--- config.mk ---
export PLATFORM = ihp-sg13g2
export DESIGN_NAME = rb2_access_ctrl
export DESIGN_NICKNAME = d
export VERILOG_FILES = /design/src/rtl/rb2_access_ctrl_pkg.sv /design/src/rtl/rb2_access_ctrl_rr_arb2.sv /design/src/rtl/rb2_access_ctrl.sv
export SDC_FILE = /design/constraint.sdc
export NUM_CORES = 1
export LEC_CHECK = 0
export ABC_CLOCK_PERIOD_IN_PS = 1290
export BUFFER_PORTS_ARGS = -buffer_cell sg13g2_buf_1
export CORE_ASPECT_RATIO = 1.5
export CORE_UTILIZATION = 45
export CTS_CLUSTER_DIAMETER = 60
export DETAILED_ROUTE_END_ITERATION = 8
export PLACE_DENSITY_LB_ADDON = 0.1
export SYNTH_ARGS = -nofsm -noshare
export SYNTH_HDL_FRONTEND = slang
export SYNTH_SLANG_ARGS = --single-unit
--- constraint.sdc ---
create_clock -name clk -period 1.29 [get_ports clk]
set_clock_uncertainty 0.1 [all_clocks]
set_input_delay 0.0645 -clock clk [delete_from_list [all_inputs] [get_ports clk]]
set_output_delay 0.0645 -clock clk [all_outputs]
set_load 0.01 [all_outputs]
--- src/rtl/rb2_access_ctrl_pkg.sv ---
// -----------------------------------------------------------------------------
// rb2_access_ctrl_pkg
// Shared definitions for the RB2 receive register bank access controller:
//   - bank geometry (address width, data width, entry count)
//   - controller FSM state encoding
//   - bank command encoding driven on RB_RW
// No ports; imported by rr_arb2 and rb2_access_ctrl.
// -----------------------------------------------------------------------------
package rb2_access_ctrl_pkg;

    localparam int RB2_ADDR_W = 3;
    localparam int RB2_DATA_W = 18;
    localparam int RB2_DEPTH  = 8;

    // Controller states: WR and RD issue the bank command, RD_CAP waits for
    // the bank's one-cycle read latency and captures RB_Q.
    typedef enum logic [1:0] {
        IDLE   = 2'b00,
        WR     = 2'b01,
        RD     = 2'b10,
        RD_CAP = 2'b11
    } rb2_state_e;

    // Bank command encoding on RB_RW.
    localparam logic RB_READ  = 1'b1;
    localparam logic RB_WRITE = 1'b0;

endpackage

--- src/rtl/rb2_access_ctrl_rr_arb2.sv ---
// -----------------------------------------------------------------------------
// rr_arb2
// Two-requester round-robin arbiter (writer / reader) for the RB2 bank port.
// Grants are combinational and only produced while i_en is high; the pointer
// moves to the opposite side of whichever requester was granted, so under
// continuous contention the two sides alternate. After reset the writer is
// favoured.
//
// Ports:
//   clk       in   clock, rising edge
//   rst       in   asynchronous active-low reset
//   i_req_wr  in   writer eligible
//   i_req_rd  in   reader eligible
//   i_en      in   arbitration enabled this cycle (controller idle)
//   o_gnt_wr  out  writer wins this cycle
//   o_gnt_rd  out  reader wins this cycle
// -----------------------------------------------------------------------------
module rr_arb2
    import rb2_access_ctrl_pkg::*;
(
    input  logic clk,
    input  logic rst,
    input  logic i_req_wr,
    input  logic i_req_rd,
    input  logic i_en,
    output logic o_gnt_wr,
    output logic o_gnt_rd
);

    // 1 = reader has priority on the next tie, 0 = writer has priority.
    logic r_favour_rd;

    // Grant selection: a lone requester always wins; a tie goes to the
    // side the pointer favours.
    always_comb begin
        o_gnt_wr = 1'b0;
        o_gnt_rd = 1'b0;
        if (i_en) begin
            if (i_req_wr && (!i_req_rd || !r_favour_rd)) begin
                o_gnt_wr = 1'b1;
            end else if (i_req_rd) begin
                o_gnt_rd = 1'b1;
            end else begin
                o_gnt_wr = 1'b0;
                o_gnt_rd = 1'b0;
            end
        end else begin
            o_gnt_wr = 1'b0;
            o_gnt_rd = 1'b0;
        end
    end

    // Pointer update: after any grant the other side gets priority.
    always_ff @(posedge clk or negedge rst) begin
        if (!rst) begin
            r_favour_rd <= 1'b0;
        end else if (o_gnt_wr) begin
            r_favour_rd <= 1'b1;
        end else if (o_gnt_rd) begin
            r_favour_rd <= 1'b0;
        end else begin
            r_favour_rd <= r_favour_rd;
        end
    end

endmodule

--- src/rtl/rb2_access_ctrl.sv ---
// -----------------------------------------------------------------------------
// rb2_access_ctrl
// Access controller for the 8 x 18-bit RB2 receive register bank. Shares the
// single bank port between the packet writer and the downstream reader,
// tracks which entries hold data written since reset/clr, refuses reads of
// unwritten entries, and raises a sticky done flag once every entry has been
// written. All outputs are registered.
//
// Ports:
//   clk        in   clock, rising edge
//   rst        in   asynchronous active-low reset
//   wr_req     in   write request (held with wr_addr/wr_data until wr_gnt)
//   wr_addr    in   write entry
//   wr_data    in   write payload
//   wr_gnt     out  one-cycle pulse: write issued to the bank
//   rd_req     in   read request (held with rd_addr until rd_gnt)
//   rd_addr    in   read entry
//   rd_gnt     out  one-cycle pulse: read issued to the bank
//   rd_valid   out  one-cycle pulse: rd_data holds the requested entry
//   rd_data    out  read result, held until the next rd_valid
//   clr        in   synchronous clear of valid_map and done
//   RB_RW      out  bank command (1 = read/idle, 0 = write)
//   RB_A       out  bank address
//   RB_D       out  bank write data
//   RB_Q       in   bank read data, one cycle after the read command
//   valid_map  out  per-entry written flags
//   done       out  sticky, all entries written
// -----------------------------------------------------------------------------
module rb2_access_ctrl
    import rb2_access_ctrl_pkg::*;
#(
    parameter int ADDR_W = RB2_ADDR_W,
    parameter int DATA_W = RB2_DATA_W,
    parameter int DEPTH  = RB2_DEPTH
)
(
    input  logic              clk,
    input  logic              rst,
    input  logic              wr_req,
    input  logic [ADDR_W-1:0] wr_addr,
    input  logic [DATA_W-1:0] wr_data,
    output logic              wr_gnt,
    input  logic              rd_req,
    input  logic [ADDR_W-1:0] rd_addr,
    output logic              rd_gnt,
    output logic              rd_valid,
    output logic [DATA_W-1:0] rd_data,
    input  logic              clr,
    output logic              RB_RW,
    output logic [ADDR_W-1:0] RB_A,
    output logic [DATA_W-1:0] RB_D,
    input  logic [DATA_W-1:0] RB_Q,
    output logic [DEPTH-1:0]  valid_map,
    output logic              done
);

    rb2_state_e        r_state;
    logic              r_rb_rw;
    logic [ADDR_W-1:0] r_rb_a;
    logic [DATA_W-1:0] r_rb_d;
    logic              r_wr_gnt;
    logic              r_rd_gnt;
    logic              r_rd_valid;
    logic [DATA_W-1:0] r_rd_data;
    logic [DEPTH-1:0]  r_valid_map;
    logic              r_done;

    rb2_state_e        w_state_nxt;
    logic              w_rb_rw_nxt;
    logic [ADDR_W-1:0] w_rb_a_nxt;
    logic [DATA_W-1:0] w_rb_d_nxt;
    logic              w_wr_gnt_nxt;
    logic              w_rd_gnt_nxt;
    logic              w_rd_valid_nxt;
    logic [DATA_W-1:0] w_rd_data_nxt;
    logic [DEPTH-1:0]  w_vm_base;
    logic [DEPTH-1:0]  w_vm_nxt;
    logic [DEPTH-1:0]  w_wr_bit;
    logic              w_done_nxt;

    logic              w_arb_en;
    logic              w_rd_elig;
    logic              w_gnt_wr;
    logic              w_gnt_rd;

    // Reads of entries not yet written since reset/clr are held off.
    assign w_rd_elig = rd_req & r_valid_map[rd_addr];
    assign w_arb_en  = (r_state == IDLE);

    // RB_A still holds the write address throughout the WR cycle.
    assign w_wr_bit  = {{(DEPTH-1){1'b0}}, 1'b1} << r_rb_a;

    rr_arb2 u_arb (
        .clk      (clk),
        .rst      (rst),
        .i_req_wr (wr_req),
        .i_req_rd (w_rd_elig),
        .i_en     (w_arb_en),
        .o_gnt_wr (w_gnt_wr),
        .o_gnt_rd (w_gnt_rd)
    );

    // Next-state and next-output decode for the bank sequencer.
    always_comb begin
        w_state_nxt    = r_state;
        w_rb_rw_nxt    = RB_READ;
        w_rb_a_nxt     = r_rb_a;
        w_rb_d_nxt     = r_rb_d;
        w_wr_gnt_nxt   = 1'b0;
        w_rd_gnt_nxt   = 1'b0;
        w_rd_valid_nxt = 1'b0;
        w_rd_data_nxt  = r_rd_data;
        case (r_state)
            IDLE: begin
                if (w_gnt_wr) begin
                    w_state_nxt  = WR;
                    w_rb_rw_nxt  = RB_WRITE;
                    w_rb_a_nxt   = wr_addr;
                    w_rb_d_nxt   = wr_data;
                    w_wr_gnt_nxt = 1'b1;
                end else if (w_gnt_rd) begin
                    w_state_nxt  = RD;
                    w_rb_a_nxt   = rd_addr;
                    w_rd_gnt_nxt = 1'b1;
                end else begin
                    w_state_nxt  = IDLE;
                end
            end
            WR: begin
                w_state_nxt = IDLE;
            end
            RD: begin
                // Bank presents RB_Q during the following cycle.
                w_state_nxt = RD_CAP;
            end
            RD_CAP: begin
                w_state_nxt    = IDLE;
                w_rd_data_nxt  = RB_Q;
                w_rd_valid_nxt = 1'b1;
            end
            default: begin
                w_state_nxt = IDLE;
            end
        endcase
    end

    // Valid map and done: clr is applied before the bit of a completing
    // write, so a clr during WR leaves exactly that entry marked.
    always_comb begin
        if (clr) begin
            w_vm_base = {DEPTH{1'b0}};
        end else begin
            w_vm_base = r_valid_map;
        end
        if (r_state == WR) begin
            w_vm_nxt = w_vm_base | w_wr_bit;
        end else begin
            w_vm_nxt = w_vm_base;
        end
        if (clr) begin
            w_done_nxt = &w_vm_nxt;
        end else begin
            w_done_nxt = r_done | (&w_vm_nxt);
        end
    end

    // State and registered outputs.
    always_ff @(posedge clk or negedge rst) begin
        if (!rst) begin
            r_state     <= IDLE;
            r_rb_rw     <= RB_READ;
            r_rb_a      <= {ADDR_W{1'b0}};
            r_rb_d      <= {DATA_W{1'b0}};
            r_wr_gnt    <= 1'b0;
            r_rd_gnt    <= 1'b0;
            r_rd_valid  <= 1'b0;
            r_rd_data   <= {DATA_W{1'b0}};
            r_valid_map <= {DEPTH{1'b0}};
            r_done      <= 1'b0;
        end else begin
            r_state     <= w_state_nxt;
            r_rb_rw     <= w_rb_rw_nxt;
            r_rb_a      <= w_rb_a_nxt;
            r_rb_d      <= w_rb_d_nxt;
            r_wr_gnt    <= w_wr_gnt_nxt;
            r_rd_gnt    <= w_rd_gnt_nxt;
            r_rd_valid  <= w_rd_valid_nxt;
            r_rd_data   <= w_rd_data_nxt;
            r_valid_map <= w_vm_nxt;
            r_done      <= w_done_nxt;
        end
    end

    assign RB_RW     = r_rb_rw;
    assign RB_A      = r_rb_a;
    assign RB_D      = r_rb_d;
    assign wr_gnt    = r_wr_gnt;
    assign rd_gnt    = r_rd_gnt;
    assign rd_valid  = r_rd_valid;
    assign rd_data   = r_rd_data;
    assign valid_map = r_valid_map;
    assign done      = r_done;

endmodule

==> results of run 1 <==
[how the worst min path moves through the flow]
stage,endpoint,cells after the start,slack (ns)
after floorplan,valid_map[4]$_DFF_PN0_,1,0.04
after global placement,RB_D[0]$_DFFE_PN0P_,2,0.15
after detailed placement,RB_D[10]$_DFFE_PN0P_,2,0.15
after CTS,RB_A[0]$_DFFE_PN0P_,4,0.009
after global routing,RB_A[1]$_DFFE_PN0P_,4,0.01
final,RB_A[1]$_DFFE_PN0P_,4,0.02
[sequential cells by signal, indices dropped and copies added, names as in the netlist]
signal             cells
u_arb.r_favour_rd      1
RB_D                  18
RB_RW                  1
done                   1
r_state                2
wr_gnt                 1
rd_valid               1
valid_map              8
rd_data               18
RB_A                   3
rd_gnt                 1
[final cells by class]
cell class / instances / area (um2) / area share
repair buffers: 173 / 1670 / 0.283
inverters: 10 / 54.4 / 0.00921
multi-input cells: 103 / 1350 / 0.228
flip-flops and latches: 55 / 2700 / 0.457
clock inverters: 1 / 5.44 / 0.000921
clock buffers: 9 / 131 / 0.0221
[synth_stat cells (all sizes together) (3+ instances only)]
cell | instances | share of area
nand2 | 9 | 0.016
buf | 4 | 0.015
inv | 10 | 0.013
mux2 | 38 | 0.17
and2 | 5 | 0.011
a22oi | 4 | 0.010
o21ai | 16 | 0.035
nand3b | 3 | 0.0092
nand2b | 12 | 0.026
dfrbpq | 55 | 0.65
[critical path: cells and delay by family (launching register included)]
kind                   cells  cell delay, ns
flip-flops                 1            0.20
AND/OR/NAND/NOR            3            0.39
multiplexers               2            0.32
buffers and inverters      1            0.10
[per-stage QoR]
step | hold slack, ns | power (mW) | utilization | instances
finish | 0.0221 | 5.83 | 0.670 | 351
global route | 0.0113 | 6.15 | 0.670 | 351
CTS | 0.00868 | 5.86 | 0.666 | 348
detailed placement | 0.153 | 5.19 | 0.576 | 298
global placement | 0.152 | 5.16 | 0.576 | 298
floorplan | 0.0383 | 4.48 | - | 172
[timing repair]
action,CTS,global route
resized for setup,0,5
hold endpoints to repair,40,0
setup buffers,0,3
setup endpoints to repair,0,16
hold buffers,40,0
[power by group through the flow]
stage                     clock (mW)  combinational, mW  sequential, mW
after floorplan                    0              0.747            3.73
after global placement             0               1.54            3.62
after detailed placement           0               1.56            3.63
after CTS                      0.614               1.64            3.60
after global routing           0.672               1.80            3.68
final                          0.587               1.63            3.61
[cells by family (layout without fill, tap and decap cells)]
family,count (synthesis),in the layout,synth area share
AND/OR/NAND/NOR,41,41,0.0927
multiplexers,39,39,0.175
AO/OA/AOI/OAI,23,23,0.0542
flip-flops,55,55,0.650
buffers and inverters,14,193,0.0280
[routing by layer]
layer   track usage  vias up  share of wire
Metal5            0        -              0
Metal4      0.00477        0          0.024
Metal3        0.110       27           0.41
Metal2        0.196      853           0.57
Metal1            -     1015              -
==> results by group, run 1 <==
Place
  • DP Wirelength: 6890 um
  • Placer Congestion: 0.522
  • Cell Area, Placed: 5080 um2
  • PortBufs: 98
  • Dpl ws: 0.0158 ns

Setup path
  • Worst R2R Start: valid_map[7]$_DFF_PN0_
  • Critical path peak fanout: 6
  • Arrival @ worst endpoint: 1.24 ns
  • R2R cell count: 6
  • CP peak stage delay: 0.21 ns
  • Slowest CP cell: or4_1
  • Reg2reg end: RB_D[3]$_DFFE_PN0P_
  • Setup crit end kind: register
  • WP data required: 1.30 ns
  • Worst setup startpoint: valid_map[7]$_DFF_PN0_
  • Critical path class: register to register
  • CP startpoint kind: register
  • Reg2reg setup slack: 0.06 ns
  • Critical Path Sink: RB_D[3]$_DFFE_PN0P_
  • CP Cell Sequence: mux4_1 > nor2b_2 > or4_1 > and2_2 > buf_1 > mux2_1

Finish
  • Diodes inserted: 0
  • Final non-filler cell area: 5910 um2
  • Nets: 399
  • Syn-to-layout area delta: 42.5%
  • Commonest non-fill, non-tap cell in the layout: buf_1
  • Layout cell share with drive strength beyond 1: 0.0627
  • Commonest non-fill, non-tap cells in the layout: buf_1 (127), dfrbpq_1 (53), dlygate4sd3_1 (40)
  • Fillers: 409

STA
  • Setup Viol. Count Final: 0
  • Setup TNS: 0 ns
  • Final period utilization: 0.955
  • Worst setup margin: 0.0581 ns
  • Worst-Margin Slew: 0.209 ns
  • Max-fanout violation count: 0
  • Max frequency: 812 MHz
  • Post-layout min period: 1.23 ns
  • Hold Vio Cnt, Final: 0
  • RSZ-0062 raised after global routing: false
  • Max-Slew Margin vs Limit: 0.917
  • Final Slew Violations: 0

Pwr
  • PwrDens: 987 nW/um2
  • Int Power: 4.47 mW
  • Sequential Power Share: 0.619
  • Switching Share: 0.234
  • Switching power: 1.36 mW
  • P_leak: 227 nW
  • Max VDD drop: 0.0121 V
  • Clk network pwr share: 0.101
  • Gate power share: 0.280

Yosys
  • Synth Warn #: 1
  • Top_reg_cell synth: dfrbpq_1
  • Avg Cell Area, Syn: 24.1 um2
  • FF+latch count, synth: 55
  • Cell Area, Synth: 4150 um2
  • Syn Inst Count: 172
  • Synthesized Nets: 219
  • Yosys cell types: 25
  • Seq/Total Area, Yosys: 0.650

Drt
  • Final ANT Viol Nets: 0
  • WL Metal2: 5170 um
  • Routed wl Metal3: 3720 um
  • Via density: 5.40
  • Via Count: 1895
  • DR WL Metal4: 218 um
  • Drt first pass iters: 4
  • DRT Wirelength: 9110 um
  • Wire per inst: 25.9 um
  • # DRC: 0
  • DR iter-0 viols: 86

Clock network
  • TritonCTS buffer count: 9
  • CTS max path bufs: 2
  • Clock Pin Slew Worst Setup and Hold Paths: 0.05 ns
  • H-tree Lvls: 3
  • CTS tree: built
  • CTS sink count: 55
  • Clock Latency Late Sink: 0.23 ns
  • Root buf cell: buf_4

Global routing
  • Remaining Overflow, GRT: 0
  • Pin count of the biggest net entering global routing: 9
  • Total track usage: 0.0757
  • Number of global-route vias before repair: 2072
  • First-pass GRT wire length: 14200 um
  • Initial antenna violation count: 0

Worst hold path
  • Worst min path class: primary input to register
  • Hold wc startpoint: wr_addr[1]

Floorplanning
  • Starting Density: 0.470
  • Core box area: 8820 um2
  • Die area: 17300 um2
  • Io pins: 99
  • Num tapcells: 0
  • Std cell rows: 30
  • Die Span X: 113 um
  • Die H: 153 um

Status
  • Status: complete, no violations

Flow run
  • Maximum Capacitance Violations: 0
No activity file was read; power rests on OpenSTA's default activity.
==> run 2: changes to the inputs <==
--- a/config.mk
+++ b/config.mk
@@ -5,13 +5,13 @@
 export SDC_FILE = /design/constraint.sdc
 export NUM_CORES = 1
 export LEC_CHECK = 0
-export ABC_CLOCK_PERIOD_IN_PS = 1290
+export ABC_CLOCK_PERIOD_IN_PS = 1500
 export BUFFER_PORTS_ARGS = -buffer_cell sg13g2_buf_1
 export CORE_ASPECT_RATIO = 1.5
 export CORE_UTILIZATION = 45
 export CTS_CLUSTER_DIAMETER = 60
 export DETAILED_ROUTE_END_ITERATION = 8
-export PLACE_DENSITY_LB_ADDON = 0.1
+export PLACE_DENSITY = 0.75
 export SYNTH_ARGS = -nofsm -noshare
 export SYNTH_HDL_FRONTEND = slang
 export SYNTH_SLANG_ARGS = --single-unit
==> constraint.sdc (replaced) <==
create_clock -name clk -period 1.5 [get_ports clk]
set_clock_uncertainty 0.1 [all_clocks]
set_input_delay 0.075 -clock clk [delete_from_list [all_inputs] [get_ports clk]]
set_output_delay 0.075 -clock clk [all_outputs]
set_load 0.01 [all_outputs]
==> results by group, run 2 (synthesized netlist as in run 1, its figures left out) <==
Drt
  • Drt first pass iters: 4 (unchanged)
  • Via Count: 1907 (was 1895)
  • WL Metal2: 5960 um (was 5170 um)
  • Routed wl Metal3: 3840 um (was 3720 um)
  • DRT Wirelength: 10000 um (was 9110 um)
  • Wire per inst: 29.4 um (was 25.9 um)
  • DR iter-0 viols: 111 (was 86)
  • Final ANT Viol Nets: 0 (unchanged)
  • Via density: 5.61 (was 5.40)
  • DR WL Metal4: 213 um (was 218 um)
  • Highest Signal Layer: Metal4 (unchanged)
  • # DRC: 0 (unchanged)

Floorplanning
  • Die Span X: 113 um (unchanged)
  • Num tapcells: 0 (unchanged)
  • Starting Density: 0.470 (unchanged)
  • Die H: 153 um (unchanged)
  • Io pins: 99 (unchanged)
  • Core box area: 8820 um2 (unchanged)
  • Die area: 17300 um2 (unchanged)
  • Std cell rows: 30 (unchanged)

Place
  • PortBufs: 98 (unchanged)
  • Cell Area, Placed: 4980 um2 (was 5080 um2)
  • DP Wirelength: 7100 um (was 6890 um)
  • Placer Congestion: 0.574 (was 0.522)
  • Dpl ws: 0.0848 ns (was 0.0158 ns)

STA
  • Max frequency: 711 MHz
  • Setup Viol. Count Final: 0 (unchanged)
  • Final period utilization: 0.938
  • Setup TNS: 0 ns (unchanged)
  • Final Slew Violations: 0 (unchanged)
  • RSZ-0062 raised after global routing: false (unchanged)
  • Max-Slew Margin vs Limit: 0.846 (was 0.917)
  • Worst-Margin Slew: 0.386 ns (was 0.209 ns)
  • Worst setup margin: 0.0926 ns (was 0.0581 ns)
  • Post-layout min period: 1.41 ns
  • Max-fanout violation count: 0 (unchanged)
  • Hold Vio Cnt, Final: 0 (unchanged)

Setup path
  • CP startpoint kind: primary input (was register)
  • CP delay by family, top: buffers and inverters (was simple AND/OR/NAND/NOR gates)
  • CP Cell Sequence: dlygate4sd3_1 > buf_1 > nand2b_1 > o21ai_1 > or4_1 > and2_2 > buf_8 > mux2_1 (was mux4_1 > nor2b_2 > or4_1 > and2_2 > buf_1 > mux2_1)
  • Buf+Inv Stages, Crit Path: 3 (was 1)
  • Slowest CP cell: dlygate4sd3_1 (was or4_1)
  • Worst R2R Start: valid_map[4]$_DFF_PN0_ (was valid_map[7]$_DFF_PN0_)
  • Reg2reg end: RB_D[13]$_DFFE_PN0P_ (was RB_D[3]$_DFFE_PN0P_)
  • Critical path peak fanout: 8 (was 6)
  • WP data required: 1.51 ns (was 1.30 ns)
  • CP peak stage delay: 0.36 ns (was 0.21 ns)
  • Setup crit end kind: register (unchanged)
  • Reg2reg setup slack: 0.13 ns (was 0.06 ns)
  • Critical path class: primary input to register (was register to register)
  • Arrival @ worst endpoint: 1.42 ns (was 1.24 ns)
  • R2R cell count: 6 (unchanged)

Clock network
  • H-tree Lvls: 3 (unchanged)
  • Clock Pin Slew Worst Setup and Hold Paths: 0.05 ns (about the same)
  • CTS max path bufs: 2 (unchanged)
  • Root buf cell: buf_4 (unchanged)
  • TritonCTS buffer count: 9 (unchanged)
  • CTS tree: built (unchanged)
  • Clock Latency Late Sink: 0.23 ns (about the same)
  • CTS-repair resized insts: 0 (unchanged)
  • CTS sink count: 55 (unchanged)

Pwr
  • Max VDD drop: 0.00653 V (was 0.0121 V)
  • PwrDens: 868 nW/um2 (was 987 nW/um2)
  • Total Power: 5.04 mW (was 5.83 mW)
  • P_leak: 236 nW (was 227 nW)

Worst hold path
  • Worst min path class: primary input to register (unchanged)
  • Hold depth: 3 (was 4)
  • Hold wc startpoint: clr (was wr_addr[1])
  • Worst Hold End: valid_map[3]$_DFF_PN0_ (was RB_A[1]$_DFFE_PN0P_)

Global routing
  • Pin count of the biggest net entering global routing: 9 (unchanged)
  • First-pass GRT wire length: 15200 um (was 14200 um)
  • Remaining Overflow, GRT: 0 (unchanged)
  • Total track usage: 0.0818 (was 0.0757)
  • Initial antenna violation count: 0 (unchanged)
  • Number of global-route vias before repair: 2017 (was 2072)

Finish
  • Commonest non-fill, non-tap cells in the layout: buf_1 (116), dfrbpq_1 (55), dlygate4sd3_1 (40) (was buf_1 (127), dfrbpq_1 (53), dlygate4sd3_1 (40))
  • Layout cell share with drive strength beyond 1: 0.0529 (was 0.0627)
  • Final non-filler cell area: 5800 um2 (was 5910 um2)
  • Fillers: 403 (was 409)
  • Post-layout util: 0.658 (was 0.670)
  • Diodes inserted: 0 (unchanged)
  • Nets: 388 (was 399)
  • Commonest non-fill, non-tap cell in the layout: buf_1 (unchanged)
  • Seq. cell area: 2690 um2 (was 2700 um2)
  • Syn-to-layout area delta: 39.9% (was 42.5%)
  • Multi-input gate area: 1340 um2 (was 1350 um2)

Status
  • Status: complete, no violations (unchanged)

Flow run
  • Maximum Capacitance Violations: 0 (unchanged)
[run 2: cell count changes in the layout (fill, tap and decap cells not counted)]
cell      previous run  this run
buf_1              127       116
dfrbpq_1            53        55
dfrbpq_2             2         0
buf_2                3         4
buf_8                3         2
nor2_1               1         2
nor2_2               1         0
nor3_1               0         1
nor3_2               1         0
[run 2: what timing repair did]
item / CTS / global route
setup buffers: 0 / 5
hold buffers: 40 / 0
endpoints found under the hold margin: 39 / 0
endpoints found under the setup margin: 0 / 1
[run 2: report_power, final]
part,switching (mW),internal (mW)
registers,0.258,2.86
logic,0.669,0.742
clock network,0.284,0.223
total,1.21,3.82
[run 2: per-layer routing]
metal,GRT usage,vias up
Metal1,-,986
Metal2,0.221,884
Metal4,0.00318,0
Metal5,0,-
Metal3,0.113,37
[run 2: worst max-delay path by stage]
stage                           startpoint              endpoint  slack (ns)  cells past startpoint
floorplan           valid_map[6]$_DFF_PN0_   RB_D[0]$_DFFE_PN0P_        0.28                      6
global placement                rd_addr[2]  RB_D[10]$_DFFE_PN0P_        0.16                      7
detailed placement              rd_addr[2]  RB_D[12]$_DFFE_PN0P_        0.08                      7
CTS                             rd_addr[1]  RB_D[12]$_DFFE_PN0P_        0.08                      8
global route                    rd_addr[1]  RB_D[13]$_DFFE_PN0P_        0.02                      8
finish                          rd_addr[1]  RB_D[13]$_DFFE_PN0P_        0.09                      8
[run 2: cell type report]
| cell class | count | area share |
|---|---|---|
| repair buffers | 162 | 0.272 |
| clock inverters | 1 | 0.000938 |
| flip-flops and latches | 55 | 0.464 |
| clock buffers | 9 | 0.0225 |
| multi-input cells | 103 | 0.231 |
| inverters | 10 | 0.00938 |
[run 2: worst min-delay path: stages]
cell      delay [ns]
buf_1           0.08
nand2b_1        0.10
nand2_1         0.06
[run 2: per-stage QoR]
step | hold slack (ns) | cells
final | 0.0163 | 340
after global routing | 0.0144 | 340
after global placement | 0.163 | 285
after CTS | 0.000424 | 335
after detailed placement | 0.166 | 285
after floorplan | 0.0488 | 172
